**config.mk**
```make
export PLATFORM = asap7
export DESIGN_NAME = if_id_stage
export DESIGN_NICKNAME = d
export VERILOG_FILES = /design/src/rtl/if_id_stage_pkg.sv /design/src/rtl/if_id_stage_if_id_reg.sv /design/src/rtl/if_id_stage.sv
export SDC_FILE = /design/constraint.sdc
export NUM_CORES = 1
export LEC_CHECK = 0
export ABC_AREA = 1
export BUFFER_PORTS_ARGS = -buffer_cell BUFx2_ASAP7_75t_R
export CAP_MARGIN = 20
export CORE_MARGIN = 1
export CORE_UTILIZATION = 29
export CORNER = BC
export DETAILED_ROUTE_END_ITERATION = 10
export SYNTH_ARGS = -nofsm -noshare
export SYNTH_HDL_FRONTEND = slang
export SYNTH_SLANG_ARGS = --single-unit
export TNS_END_PERCENT = 30
```
**constraint.sdc**
```tcl
# times in ps, capacitances in fF
create_clock -name clk_i -period 455 [get_ports clk_i]
set_clock_uncertainty 20 [all_clocks]
set_input_delay 91 -clock clk_i [delete_from_list [all_inputs] [get_ports clk_i]]
set_output_delay 91 -clock clk_i [all_outputs]
set_load 10 [all_outputs]
```
**src/rtl/if_id_stage_pkg.sv**
```systemverilog
// Shared constants, IF/ID action encoding and address helper for the fetch stage.
package if_id_stage_pkg;

  localparam logic [31:0] NOP_INSTR        = 32'h0000_0000;
  localparam logic [31:0] PC_INC           = 32'h0000_0004;
  localparam logic [31:0] DEFAULT_RESET_PC = 32'h0000_0000;

  // What the IF/ID latch does at the next edge.
  typedef enum logic [1:0] {
    IFID_HOLD  = 2'd0,
    IFID_FLUSH = 2'd1,
    IFID_LOAD  = 2'd2
  } ifid_action_e;

  // Word-align a fetch address; instruction fetch never uses the low two bits.
  function automatic logic [31:0] align_addr(input logic [31:0] addr);
    return {addr[31:2], 2'b00};
  endfunction

endpackage

```
**src/rtl/if_id_stage_if_id_reg.sv**
```systemverilog
// IF/ID pipeline latch: holds, squashes to a bubble, or loads the fetched word.
module if_id_reg
  import if_id_stage_pkg::*;
(
  input  logic         i_clk,
  input  logic         i_rst,
  input  ifid_action_e i_action,
  input  logic [31:0]  i_instr,
  input  logic [31:0]  i_pc4,
  output logic [31:0]  o_instr,
  output logic [31:0]  o_pc4,
  output logic         o_valid
);

  logic [31:0] r_instr;
  logic [31:0] r_pc4;
  logic        r_valid;

  // Latch update: reset clears to a bubble, otherwise apply the requested action.
  always_ff @(posedge i_clk) begin
    if (i_rst) begin
      r_instr <= NOP_INSTR;
      r_pc4   <= 32'h0000_0000;
      r_valid <= 1'b0;
    end else begin
      case (i_action)
        IFID_HOLD: begin
          r_instr <= r_instr;
          r_pc4   <= r_pc4;
          r_valid <= r_valid;
        end
        IFID_FLUSH: begin
          r_instr <= NOP_INSTR;
          r_pc4   <= 32'h0000_0000;
          r_valid <= 1'b0;
        end
        IFID_LOAD: begin
          r_instr <= i_instr;
          r_pc4   <= i_pc4;
          r_valid <= 1'b1;
        end
        default: begin
          r_instr <= r_instr;
          r_pc4   <= r_pc4;
          r_valid <= r_valid;
        end
      endcase
    end
  end

  assign o_instr = r_instr;
  assign o_pc4   = r_pc4;
  assign o_valid = r_valid;

endmodule

```
**src/rtl/if_id_stage.sv**
```systemverilog
// Instruction fetch stage: PC register with stall/redirect priority, IF/ID latch
// and saturating stall/flush event counters. All outputs come straight from flops.
module if_id_stage
  import if_id_stage_pkg::*;
#(
  parameter logic [31:0] RESET_PC = DEFAULT_RESET_PC,
  parameter int          CNT_W    = 16
) (
  input  logic             clk_i,
  input  logic             rst_i,
  input  logic             start_i,
  input  logic             pc_stall_i,
  input  logic             stall_hold_i,
  input  logic             flush_i,
  input  logic             branch_i,
  input  logic [31:0]      branch_addr_i,
  input  logic             jump_i,
  input  logic [31:0]      jump_addr_i,
  input  logic [31:0]      instr_i,
  output logic [31:0]      pc_o,
  output logic [31:0]      if_id_instr_o,
  output logic [31:0]      if_id_pc4_o,
  output logic             if_id_valid_o,
  output logic [CNT_W-1:0] stall_cnt_o,
  output logic [CNT_W-1:0] flush_cnt_o
);

  localparam logic [CNT_W-1:0] CNT_MAX  = {CNT_W{1'b1}};
  localparam logic [CNT_W-1:0] CNT_ZERO = {CNT_W{1'b0}};
  localparam logic [CNT_W-1:0] CNT_ONE  = {{(CNT_W-1){1'b0}}, 1'b1};

  logic [31:0]      r_pc;
  logic [CNT_W-1:0] r_stall_cnt;
  logic [CNT_W-1:0] r_flush_cnt;

  logic [31:0]      w_pc_plus4;
  logic [31:0]      w_pc_next;
  ifid_action_e     w_action;
  logic             w_stall_event;
  logic             w_flush_event;

  // 32-bit add drops the carry, so 0xFFFF_FFFC wraps to 0.
  assign w_pc_plus4 = r_pc + PC_INC;

  // Next PC: hold on stall, otherwise jump beats branch beats sequential fetch.
  always_comb begin
    w_pc_next = r_pc;
    if (start_i) begin
      if (pc_stall_i) begin
        w_pc_next = r_pc;
      end else if (jump_i) begin
        w_pc_next = align_addr(jump_addr_i);
      end else if (branch_i) begin
        w_pc_next = align_addr(branch_addr_i);
      end else begin
        w_pc_next = w_pc_plus4;
      end
    end else begin
      w_pc_next = r_pc;
    end
  end

  // PC register; reset always restarts fetch at the (aligned) reset vector.
  always_ff @(posedge clk_i) begin
    if (rst_i) begin
      r_pc <= align_addr(RESET_PC);
    end else begin
      r_pc <= w_pc_next;
    end
  end

  // IF/ID action: hold beats flush beats load; frozen when not running.
  always_comb begin
    w_action = IFID_HOLD;
    if (start_i) begin
      if (stall_hold_i) begin
        w_action = IFID_HOLD;
      end else if (flush_i) begin
        w_action = IFID_FLUSH;
      end else begin
        w_action = IFID_LOAD;
      end
    end else begin
      w_action = IFID_HOLD;
    end
  end

  // A flush that loses to a stall is not applied, hence not counted.
  assign w_stall_event = start_i & stall_hold_i;
  assign w_flush_event = start_i & ~stall_hold_i & flush_i;

  // Stall counter, saturating at all-ones.
  always_ff @(posedge clk_i) begin
    if (rst_i) begin
      r_stall_cnt <= CNT_ZERO;
    end else if (w_stall_event && (r_stall_cnt != CNT_MAX)) begin
      r_stall_cnt <= r_stall_cnt + CNT_ONE;
    end else begin
      r_stall_cnt <= r_stall_cnt;
    end
  end

  // Flush counter, saturating at all-ones.
  always_ff @(posedge clk_i) begin
    if (rst_i) begin
      r_flush_cnt <= CNT_ZERO;
    end else if (w_flush_event && (r_flush_cnt != CNT_MAX)) begin
      r_flush_cnt <= r_flush_cnt + CNT_ONE;
    end else begin
      r_flush_cnt <= r_flush_cnt;
    end
  end

  if_id_reg u_if_id_reg (
    .i_clk    (clk_i),
    .i_rst    (rst_i),
    .i_action (w_action),
    .i_instr  (instr_i),
    .i_pc4    (w_pc_plus4),
    .o_instr  (if_id_instr_o),
    .o_pc4    (if_id_pc4_o),
    .o_valid  (if_id_valid_o)
  );

  assign pc_o        = r_pc;
  assign stall_cnt_o = r_stall_cnt;
  assign flush_cnt_o = r_flush_cnt;

endmodule

```
# Word level (Yosys, flattened, before mapping)

Index checks and enable logic that the tools add are counted.

Reductions and logical operators: 4
Equality and inequality tests: 4
Multiplexer cells: 8
Add/sub/neg operators: 3
Bitwise logic cells: 5

Operator list:

| cell                  | count |
|---|---|
| $pmux 32 s2           | 2 |
| $mux 32               | 2 |
| $add 16x1->16 const B | 2 |
| $add 32x3->32 const B | 1 |
| $ne 16x16->1 const B  | 2 |
| $mux 2                | 3 |
| $and 1x1->1           | 3 |
| $eq 2x1->1 const B    | 1 |
| $eq 2x2->1 const B    | 1 |
| $logic_and 1x1->1     | 2 |
| $not 1->1             | 2 |
| $pmux 1 s2            | 1 |
| $reduce_and 2->1      | 1 |
| $reduce_bool 2->1     | 1 |

Output and inout bits: 129
Input port bits: 104
Register bits after elaboration: 129
Logic and storage cells: 30

# Logic depth before layout (Yosys ltp)

Gate-level depths: netlist of run 1.

Word-level depth: 5
Depth in mapped cells: 9
Mapped depth without buffers: 9

# Hierarchy

A second synthesis of run 1 with hierarchy kept.

Cells, all modules: 970
Area total of the unflattened synthesis: 114.409 um2

By module, submodules not included:

| module      | area an instance (um2) | seq. area each (um2) | instances | cells an instance |
|---|---|---|---|---|
| if_id_stage | 70.611                 | 18.079               | 1         | 622 |
| if_id_reg   | 43.798                 | 18.954               | 1         | 348 |

# Worst setup path after synthesis of run 1

Ideal clock, no wire load.

Kind: input -> register
Start: input port start_i
End: register r_pc[28], in the netlist pc_o[28]
Required time: 419.6 ps
Path buffers: 3
Cell stages on the path: 8
Data arrival time: 221.2 ps
Library setup time: 15.4 ps
Slack: 198.4 ps
Path through: BUFx3 > INVx1 > NOR2x1 > INVx1 > BUFx2 > BUFx2 > AOI21x1 > AOI21x1

Longest elaborated chain between the ends: 1

Ends and longest elaborated chain:

| what                              | line              | source |
|---|---|---|
| from (decl)                       | if_id_stage.sv:11 | `input logic start_i,` |
| $reduce_and 2->1 (no source line) | -                 |  |
| to (signal assigned)              | if_id_stage.sv:66 | `r_pc <= align_addr(RESET_PC);` |
| to (signal assigned)              | if_id_stage.sv:68 | `r_pc <= w_pc_next;` |
| to (decl)                         | if_id_stage.sv:32 | `logic [31:0] r_pc;` |

Every way passes these cells.
A chain may end at the register's enable or synchronous reset.

# Worst setup path after layout of run 1

Start: input port stall_hold_i
End: register r_flush_cnt[10], in the netlist flush_cnt_o[10]

Longest elaborated chain between the ends: 4

Ends and longest elaborated chain:

| what                      | line               | source |
|---|---|---|
| from (decl)               | if_id_stage.sv:13  | `input logic stall_hold_i,` |
| $not 1->1                 | if_id_stage.sv:90  | `assign w_flush_event = start_i & ~stall_hold_i & flush_i;` |
| $and 1x1->1 (2 in series) | if_id_stage.sv:90  |  |
| $logic_and 1x1->1         | if_id_stage.sv:107 | `end else if (w_flush_event && (r_flush_cnt != CNT_MAX)) begin` |
| to (signal assigned)      | if_id_stage.sv:108 | `r_flush_cnt <= r_flush_cnt + CNT_ONE;` |
| to (signal assigned)      | if_id_stage.sv:110 | `r_flush_cnt <= r_flush_cnt;` |
| to (decl)                 | if_id_stage.sv:34  | `logic [CNT_W-1:0] r_flush_cnt;` |

Every way passes these cells.

==> results of run 1 <==
-- sequential cells by signal (all words and copies together) (netlist names) --
signal	cells
u_if_id_reg.o_instr	32
pc_o	30
u_if_id_reg.o_pc4	30
flush_cnt_o	16
stall_cnt_o	16
u_if_id_reg.o_valid	1
-- how the worst min path moves through the flow --
stage                 endpoint  slack, ps
2_1_floorplan  flush_cnt_o[11]         15
3_3_place_gp   flush_cnt_o[11]         16
5_1_grt        flush_cnt_o[11]         18
3_5_place_dp   flush_cnt_o[11]         16
4_1_cts        flush_cnt_o[11]         16
6_report       flush_cnt_o[11]         16
-- worst reg2reg max path, stage delays in order (launching register included) --
cell and delay (ps):
DFFHQNx1 48, NOR2x1 23, NAND3x1 19, NOR2x1 18
NAND2x1 15, OAI21x1 30, INVx1 61, OAI21x1 20
AOI21x1 11
-- where the power goes --
group / internal [mW] / switching (mW) / total, mW / leakage (nW)
clock: 0.358 / 0.187 / 0.545 / 5.76
sequential: 0.432 / 0.0132 / 0.445 / 20.5
combinational: 0.0745 / 0.127 / 0.201 / 53.1
-- kinds of logic after synthesis --
family	share of synthesized area [%]
compound gates	28.2
buf+inv	9.95
xor+xnor	4.85
other cells	0.0401
flops	33.4
simple gates	23.6
-- metrics by stage --
| stage | power, mW | instance area, um2 | hold WS [ps] | worst slack, ps |
|---|---|---|---|---|
| after detailed placement | 0.660 | 127 | 16.2 | 105 |
| after floorplan | 0.614 | 109 | 15.1 | 198 |
| after CTS | 1.20 | 133 | 16.5 | 170 |
| after global placement | 0.660 | 127 | 15.9 | 109 |
| after global routing | 1.22 | 133 | 17.8 | 160 |
| final | 1.19 | 133 | 16.0 | 165 |
-- final cells by class --
| class | instances | area, um2 |
|---|---|---|
| sequential | 125 | 36.5 |
| inverter | 152 | 6.85 |
| multi-input combinational | 591 | 61.8 |
| timing repair buffer | 235 | 17.4 |
| fill | 1835 | 238 |
| tie | 4 | 0.175 |
| clock inverter | 5 | 0.394 |
| clock buffer | 26 | 5.69 |
| tap | 142 | 4.14 |
-- cell usage in the layout, fill, tap and decap left out, types with 5 or more instances in the layout --
cell and n:
BUFx2 225, OR3x1 5, INVx2 7, AND2x2 58, AOI21x1 84, OA21x2 50
AND3x1 9, NAND2x1 77, XOR2x2 33, BUFx10 16, BUFx3 10, AO22x1 37
OAI21x1 44, DFFHQNx1 125, AO21x1 57, NAND3x1 7, NOR2x1 106, INVx1 144
-- layer usage --
| metal | track usage (%) | vias to the layer above | part of all wire, % |
|---|---|---|---|
| M2 | 16.4 | 4433 | 40 |
| M3 | 14.2 | 422 | 45 |
| M7 | 0 | - | 0 |
| M1 | - | 3329 | - |
| M4 | 3.46 | 145 | 9.1 |
| M5 | 2.89 | 0 | 5.7 |
| M6 | 0 | 0 | 0 |
==> impl_metrics.tcl, run 1 <==
set metrics [dict create \
    finalMaxSlewViolations 0 \
    area_delta_synth_final_pct 21.7 \
    min_path_cells 1 \
    first_global_vias 7960 \
    core_um2 371 \
    slowest_stage "INVx1" \
    min_path_type "reg -> reg" \
    grtUsageTotal_pct 7.51 \
    die_w_um 21.4 \
    dr.pass1.iters 4 \
    root_buffer "BUFx4" \
    place_inst 1249 \
    synth.distinct_cells 31 \
    cts.clk_slew.worst_paths_ps 11 \
    num_antenna_cells 0 \
    grt_max_degree 62 \
    cts_tree "built" \
    path_buf_inv 3 \
    r2r_start "flush_cnt_o[5]" \
    cp.required_ps 480 \
    ys_ff_latch 125 \
    routed-wl-m4_um 256 \
    final.setup.tns_ps 0 \
    setup_viol 0 \
    routed_wl_um 2810 \
    drt.antenna.violating_nets 0 \
    path_class "in -> reg" \
    cts_setup_buffers 0 \
    drt-m2-wl_um 1120 \
    clock-sinks 125 \
    synth_top_area_cell "DFFHQNx1" \
    min-delay-start "flush_cnt_o[11]" \
    num_vias 8329 \
    nNetsFinal 1230 \
    synthTopCellsByCount "INVx1, DFFHQNx1, NOR2x1" \
    start_kind "primary input" \
    synthFlopType "DFFHQNx1" \
    drtIter0Drc 156 \
    row_count 71 \
    hold_violations 0 \
    tightestPinTransition_ps 161 \
    crit_arrival_ps 314 \
    ctsHoldBuffers 0 \
    slew-limit-headroom_pct 49.6 \
    critPathCapture "flush_cnt_o[10]" \
    r2r_end "flush_cnt_o[14]" \
    io_buffers 224 \
    r2r_cells 8 \
    clk_latency_ps 63 \
    fin_crit_ps 290 \
    ios 233 \
    synth_area_leaders "DFFHQNx1, AOI21x1, NOR2x1, NAND2x1, INVx1" \
    leakagePower_nw 79.4 \
    dp_hpwl_um 2160 \
    crit_path_end_kind "register" \
    drcViolationCount 0 \
    synth_seq_area_share_pct 33.4 \
    viasPerCell 6.51 \
    drive_gt1_share_pct 37.8 \
    ys_warn_count 1 \
    irDropWorstVdd_mv 2.89 \
    stdcell_count 1280 \
    worstSetupStartpoint "stall_hold_i" \
    post-route-period-util_pct 63.7 \
    async_flop_share_pct 0 \
    yosysMostFrequentCell "INVx1" \
    grt-ovfl-total 0 \
    grt_pass1_wl_um 4250 \
    routabilityCongestion 0.547 \
    rsz0062_at_grt "false" \
    crit_fanout 15 \
    status "finished clean" \
    htree_levels 4 \
    path_delay_family "buffers and inverters" \
    cts-resized-gates 0 \
    netlist_area_um2 109 \
    cp_slowest_stage_delay_ps 58 \
    drv_cap 0 \
    die_h_um 21.4 \
    start_util_pct 29.5 \
    ctsLongestPathBuffers 2 \
    utilization_pct 35.8 \
    critical_path.cell_chain "BUFx2 -> INVx1 -> AND3x1 -> OAI21x1 -> INVx1 -> OAI21x1 -> AOI21x1" \
    max_freq_mhz 3450 \
    cts_inserted_buffers 17 \
    power.density_nw_per_um2 8970 \
    path_depth 7 \
    avgSynthCellArea_um2 0.118 \
    synth.top_cell.area_share_pct 33.4 \
    syn_inst 922 \
    die-area_um2 458 \
    routedWlPerCell_um 2.20 \
    rrSetupSlack_ps 176 \
    route.m3.wl_um 1280 \
]
No activity file was read; power rests on OpenSTA's default activity.
==> run 2: changes to the inputs <==
- clock period: 455 -> 260 ps (I/O delays scaled with it)
==> run 2 against run 1 <==
Routed wire length is 3.3% higher. Total power is 72% higher. Register-to-register slack worse by 160 ps. Global-route usage is 0.26 points higher. Cell count is 9.6% higher. Sequential share of layout area is 1.7 points lower. Hold slack worse by 10 ps. Non-clock buffer count is 123 higher. Largest cell class unchanged. Largest power group unchanged. Highest routed layer unchanged.
==> impl_metrics.tcl, run 2 (synthesis gave the netlist of run 1 again) <==
set metrics [dict create \
    routed_wl_um 2910 \
    viasPerCell 6.30 \
    dr.pass1.iters 2 \
    cts_setup_buffers 0 \
    num_antenna_cells 0 \
    layout_common_cells "BUFx2, INVx1, DFFHQNx1, NOR2x1, AOI21x1" \
    cts.clk_slew.worst_paths_ps 11 \
    start_kind "register" \
    routedWlPerCell_um 2.07 \
    root_buffer "BUFx4" \
    area.sequential_um2 36.5 \
    htree_levels 4 \
    drcViolationCount 0 \
    slew-limit-headroom_pct 67.1 \
    clock-sinks 125 \
    fin_crit_ps 246 \
    grtUsageTotal_pct 7.78 \
    grt-ovfl-total 0 \
    area_delta_synth_final_pct 29.9 \
    hold_violations 0 \
    crit_path_end_kind "register" \
    drive_gt1_share_pct 43.9 \
    first_global_vias 8507 \
    crit_fanout 5 \
    grt_pass1_wl_um 4410 \
    clk_latency_ps 64 \
    power.density_nw_per_um2 14500 \
    max_freq_mhz 4060 \
    die_h_um 21.4 \
    drv_cap 0 \
    drtIter0Drc 123 \
    final.setup.tns_ps 0 \
    post-route-period-util_pct 94.8 \
    leakagePower_nw 85.2 \
    die_w_um 21.4 \
    route.m3.wl_um 1360 \
    ios 233 \
    cp.required_ps 294 \
    tightestPinTransition_ps 105 \
    cts_tree "built" \
    multi_input_area_um2 61.8 \
    core_um2 371 \
    grt_max_degree 50 \
    rsz0062_at_grt "false" \
    ctsLongestPathBuffers 2 \
    routabilityCongestion 0.544 \
    finalMaxSlewViolations 0 \
    io_buffers 224 \
    fin_area_um2 142 \
    final_common_cell "BUFx2" \
    min_path_type "in -> reg" \
    setup_viol 0 \
    die-area_um2 458 \
    row_count 71 \
    nNetsFinal 1353 \
    routed-wl-m4_um 253 \
    dp_hpwl_um 2220 \
    start_util_pct 29.5 \
    n_fill_cell 1869 \
    status "finished clean" \
    drt-m2-wl_um 1150 \
    irDropWorstVdd_mv 5.09 \
    drt.antenna.violating_nets 0 \
    placed_area_um2 128 \
    num_vias 8837 \
    cts_inserted_buffers 17 \
    path_class "reg -> reg" \
    crit_arrival_ps 281 \
    largest_reg_flops 32 \
]
run 2: cell type report:
| type | instances | share of cell area (%) |
|---|---|---|
| clock buffer | 29 | 3.79 |
| tap | 142 | 2.92 |
| sequential | 125 | 25.7 |
| clock inverter | 2 | 0.103 |
| timing repair buffer | 358 | 18.9 |
| tie | 4 | 0.123 |
| multi-input combinational | 591 | 43.6 |
| inverter | 152 | 4.83 |
run 2: power breakdown:
group | switching [mW] | internal [mW] | total (mW)
clock | 0.307 | 0.569 | 0.875
combinational | 0.234 | 0.164 | 0.397
sequential | 0.0237 | 0.757 | 0.780
run 2: worst paths after layout:
check                                     start                      end  slack [ps]  cells after the start
worst max register to register         pc_o[18]                 pc_o[31]          14                      9
worst max-delay path                   pc_o[18]                 pc_o[31]          14                      9
worst min-delay path                instr_i[21]  u_if_id_reg.o_instr[21]           6                      4
worst min register to register  flush_cnt_o[11]          flush_cnt_o[11]          16                      1
run 2: critical path, stage by stage, from the launching register on:
cell	delay, ps
DFFHQNx1	45
NOR2x1	24
NAND2x1	29
NOR2x1	23
NAND2x1	16
NOR2x1	17
XOR2x2	30
OAI21x1	8
AOI21x1	10
BUFx2	14
run 2: what timing repair did:
action | 4_1_cts | 5_1_grt
hold buffers | 104 | 3
setup endpoints to repair | 0 | 1
resized for setup | 0 | 1
hold endpoints to repair | 62 | 3
run 2: per-layer routing:
| layer | share of wire, % | up-vias | GRT usage [%] |
|---|---|---|---|
| M2 | 40 | 4644 | 17.1 |
| M7 | 0 | - | 0 |
| M6 | 0 | 0 | 0 |
| M3 | 47 | 463 | 15.1 |
| M5 | 4.7 | 0 | 2.65 |
| M1 | - | 3575 | - |
| M4 | 8.7 | 155 | 3.19 |
run 2: through the flow:
step                hold WS, ps  setup slack, ps  util, %  power [mW]  std cells
global placement           16.1             22.0     34.7        1.16       1265
CTS                       0.426             7.15     38.2        2.07       1400
floorplan                  15.1             18.3        -        1.07        925
finish                     5.56             13.5     38.3        2.05       1403
detailed placement         16.3             18.2     34.7        1.16       1265
global route              0.653             5.93     38.3        2.11       1403
==> run 3: changes to the inputs <==
- CAP_MARGIN: 20 -> 5
- MAX_ROUTING_LAYER: default -> M5
==> run 3 against run 2 <==
Setup slack got worse by 6.9 ps. Fmax decreased by 2.7%. Critical path depth unchanged. Largest cell class unchanged. Critical endpoint unchanged. Critical path type unchanged.
==> impl_metrics.tcl, run 3 (synthesis gave the netlist of run 1 again) <==
set metrics [dict create \
    routabilityCongestion 0.594 \
    multi_input_area_um2 61.8 \
    rsz0062_at_grt "false" \
    dp_hpwl_um 2220 \
    crit_path_end_kind "register" \
    num_antenna_cells 0 \
    die_h_um 21.4 \
    crit_fanout 5 \
    viasPerCell 6.20 \
    max_freq_mhz 3950 \
    cts_tree "built" \
    routedWlPerCell_um 2.07 \
    hold_violations 0 \
    cts.clk_slew.worst_paths_ps 12 \
    routed_wl_um 2900 \
    critical_path.cell_chain "NOR2x1 -> NAND2x2 -> NOR2x1 -> NAND2x1 -> NOR2x1 -> XOR2x2 -> OAI21x1 -> AOI21x1 -> BUFx2" \
    path_class "reg -> reg" \
    n_fill_cell 1832 \
    ctsLongestPathBuffers 2 \
    die-area_um2 458 \
    irDropWorstVdd_mv 5.98 \
    cp_slowest_stage_delay_ps 50 \
    final_common_cell "BUFx2" \
    fin_crit_ps 253 \
    num_vias 8705 \
    drt.antenna.violating_nets 0 \
    cp_common_cell "NOR2x1" \
    min_path_type "in -> reg" \
    placed_area_um2 129 \
    ios 233 \
    cts_inserted_buffers 17 \
    area.sequential_um2 36.5 \
    crit_arrival_ps 287 \
    dr.pass1.iters 3 \
    post-route-period-util_pct 97.4 \
    grtUsageTotal_pct 10.1 \
    core_um2 371 \
    total_power_mw 2.09 \
    final.setup.tns_ps 0 \
    hold_ws_ps 4.97 \
    slew-limit-headroom_pct 53.8 \
    start_util_pct 29.5 \
    cts_setup_buffers 0 \
    drive_gt1_share_pct 43.9 \
    root_buffer "BUFx4" \
    io_buffers 224 \
    leakagePower_nw 85.7 \
    largest_reg_flops 32 \
    drtIter0Drc 148 \
    die_w_um 21.4 \
    start_kind "register" \
    nNetsFinal 1355 \
    grt-ovfl-total 0 \
    area_delta_synth_final_pct 30.3 \
    cp.required_ps 294 \
    grt_max_degree 50 \
    status "finished clean" \
    fin_area_um2 142 \
    setup_viol 0 \
    clk_latency_ps 64 \
    drv_cap 0 \
    power.density_nw_per_um2 14700 \
    grt_pass1_wl_um 4410 \
    htree_levels 4 \
    tightestPinTransition_ps 148 \
    drcViolationCount 0 \
    slowest_stage "DFFHQNx1" \
    finalMaxSlewViolations 0 \
    clock-sinks 125 \
    utilization_pct 38.4 \
    row_count 71 \
    first_global_vias 8512 \
    layout_common_cells "BUFx2, INVx1, DFFHQNx1, NOR2x1, AOI21x1" \
]
## run 3: changes by cell type in the layout (fill, tap and decap cells not counted)
cell    before  now
NOR2x1     105  106
NOR2x2       5    4
BUFx4f       3    1
BUFx6f       6    8
BUFx24       1    2
BUFx2      335  333
BUFx3       21   22
## run 3: final cells by class
type                       instances  area share (%)
sequential                       125            25.6
inverter                         152            4.82
multi-input combinational        591            43.4
tie                                4           0.123
tap                              142            2.91
timing repair buffer             360            19.1
clock inverter                     2           0.103
clock buffer                      27            3.88
## run 3: through the flow
stage               worst slack (ps)  cells
global placement                22.4   1268
global route                    1.40   1403
finish                          6.66   1403
CTS                             8.33   1401
floorplan                       18.3    925
detailed placement              20.1   1268
## run 3: worst paths after layout
check	startpoint	end	slack, ps	depth (start not counted)
worst min register to register	flush_cnt_o[11]	flush_cnt_o[11]	17	1
worst max register to register	pc_o[3]	pc_o[31]	7	9
worst max-delay path	pc_o[3]	pc_o[31]	7	9
worst min-delay path	instr_i[23]	u_if_id_reg.o_instr[23]	5	4
## run 3: critical path, delay by kind of cell (launching register included)
family | cells | cell delay (ps)
flip-flops | 1 | 50
AND/OR/NAND/NOR | 5 | 108
buffers and inverters | 1 | 14
AO/OA/AOI/OAI | 2 | 18
XOR/XNOR | 1 | 30
## run 3: what timing repair did
item,CTS,global route
resized for setup,0,0
hold buffers,104,2
hold endpoints to repair,62,2
endpoints found under the setup margin,0,0
## run 3: where the power goes
group	leakage (nW)	internal (mW)	switching, mW
combinational	59.9	0.165	0.234
clock	5.35	0.596	0.311
sequential	20.5	0.757	0.0234
total	85.7	1.52	0.568
## run 3: metal layers
metal,vias to the layer above,routed length (um),global-route usage [%]
M1,3577,-,-
M2,4533,1190,17.5
M3,439,1330,15.1
M4,156,236,2.64
M5,0,142,2.70
M6,0,0,-
M7,-,0,-
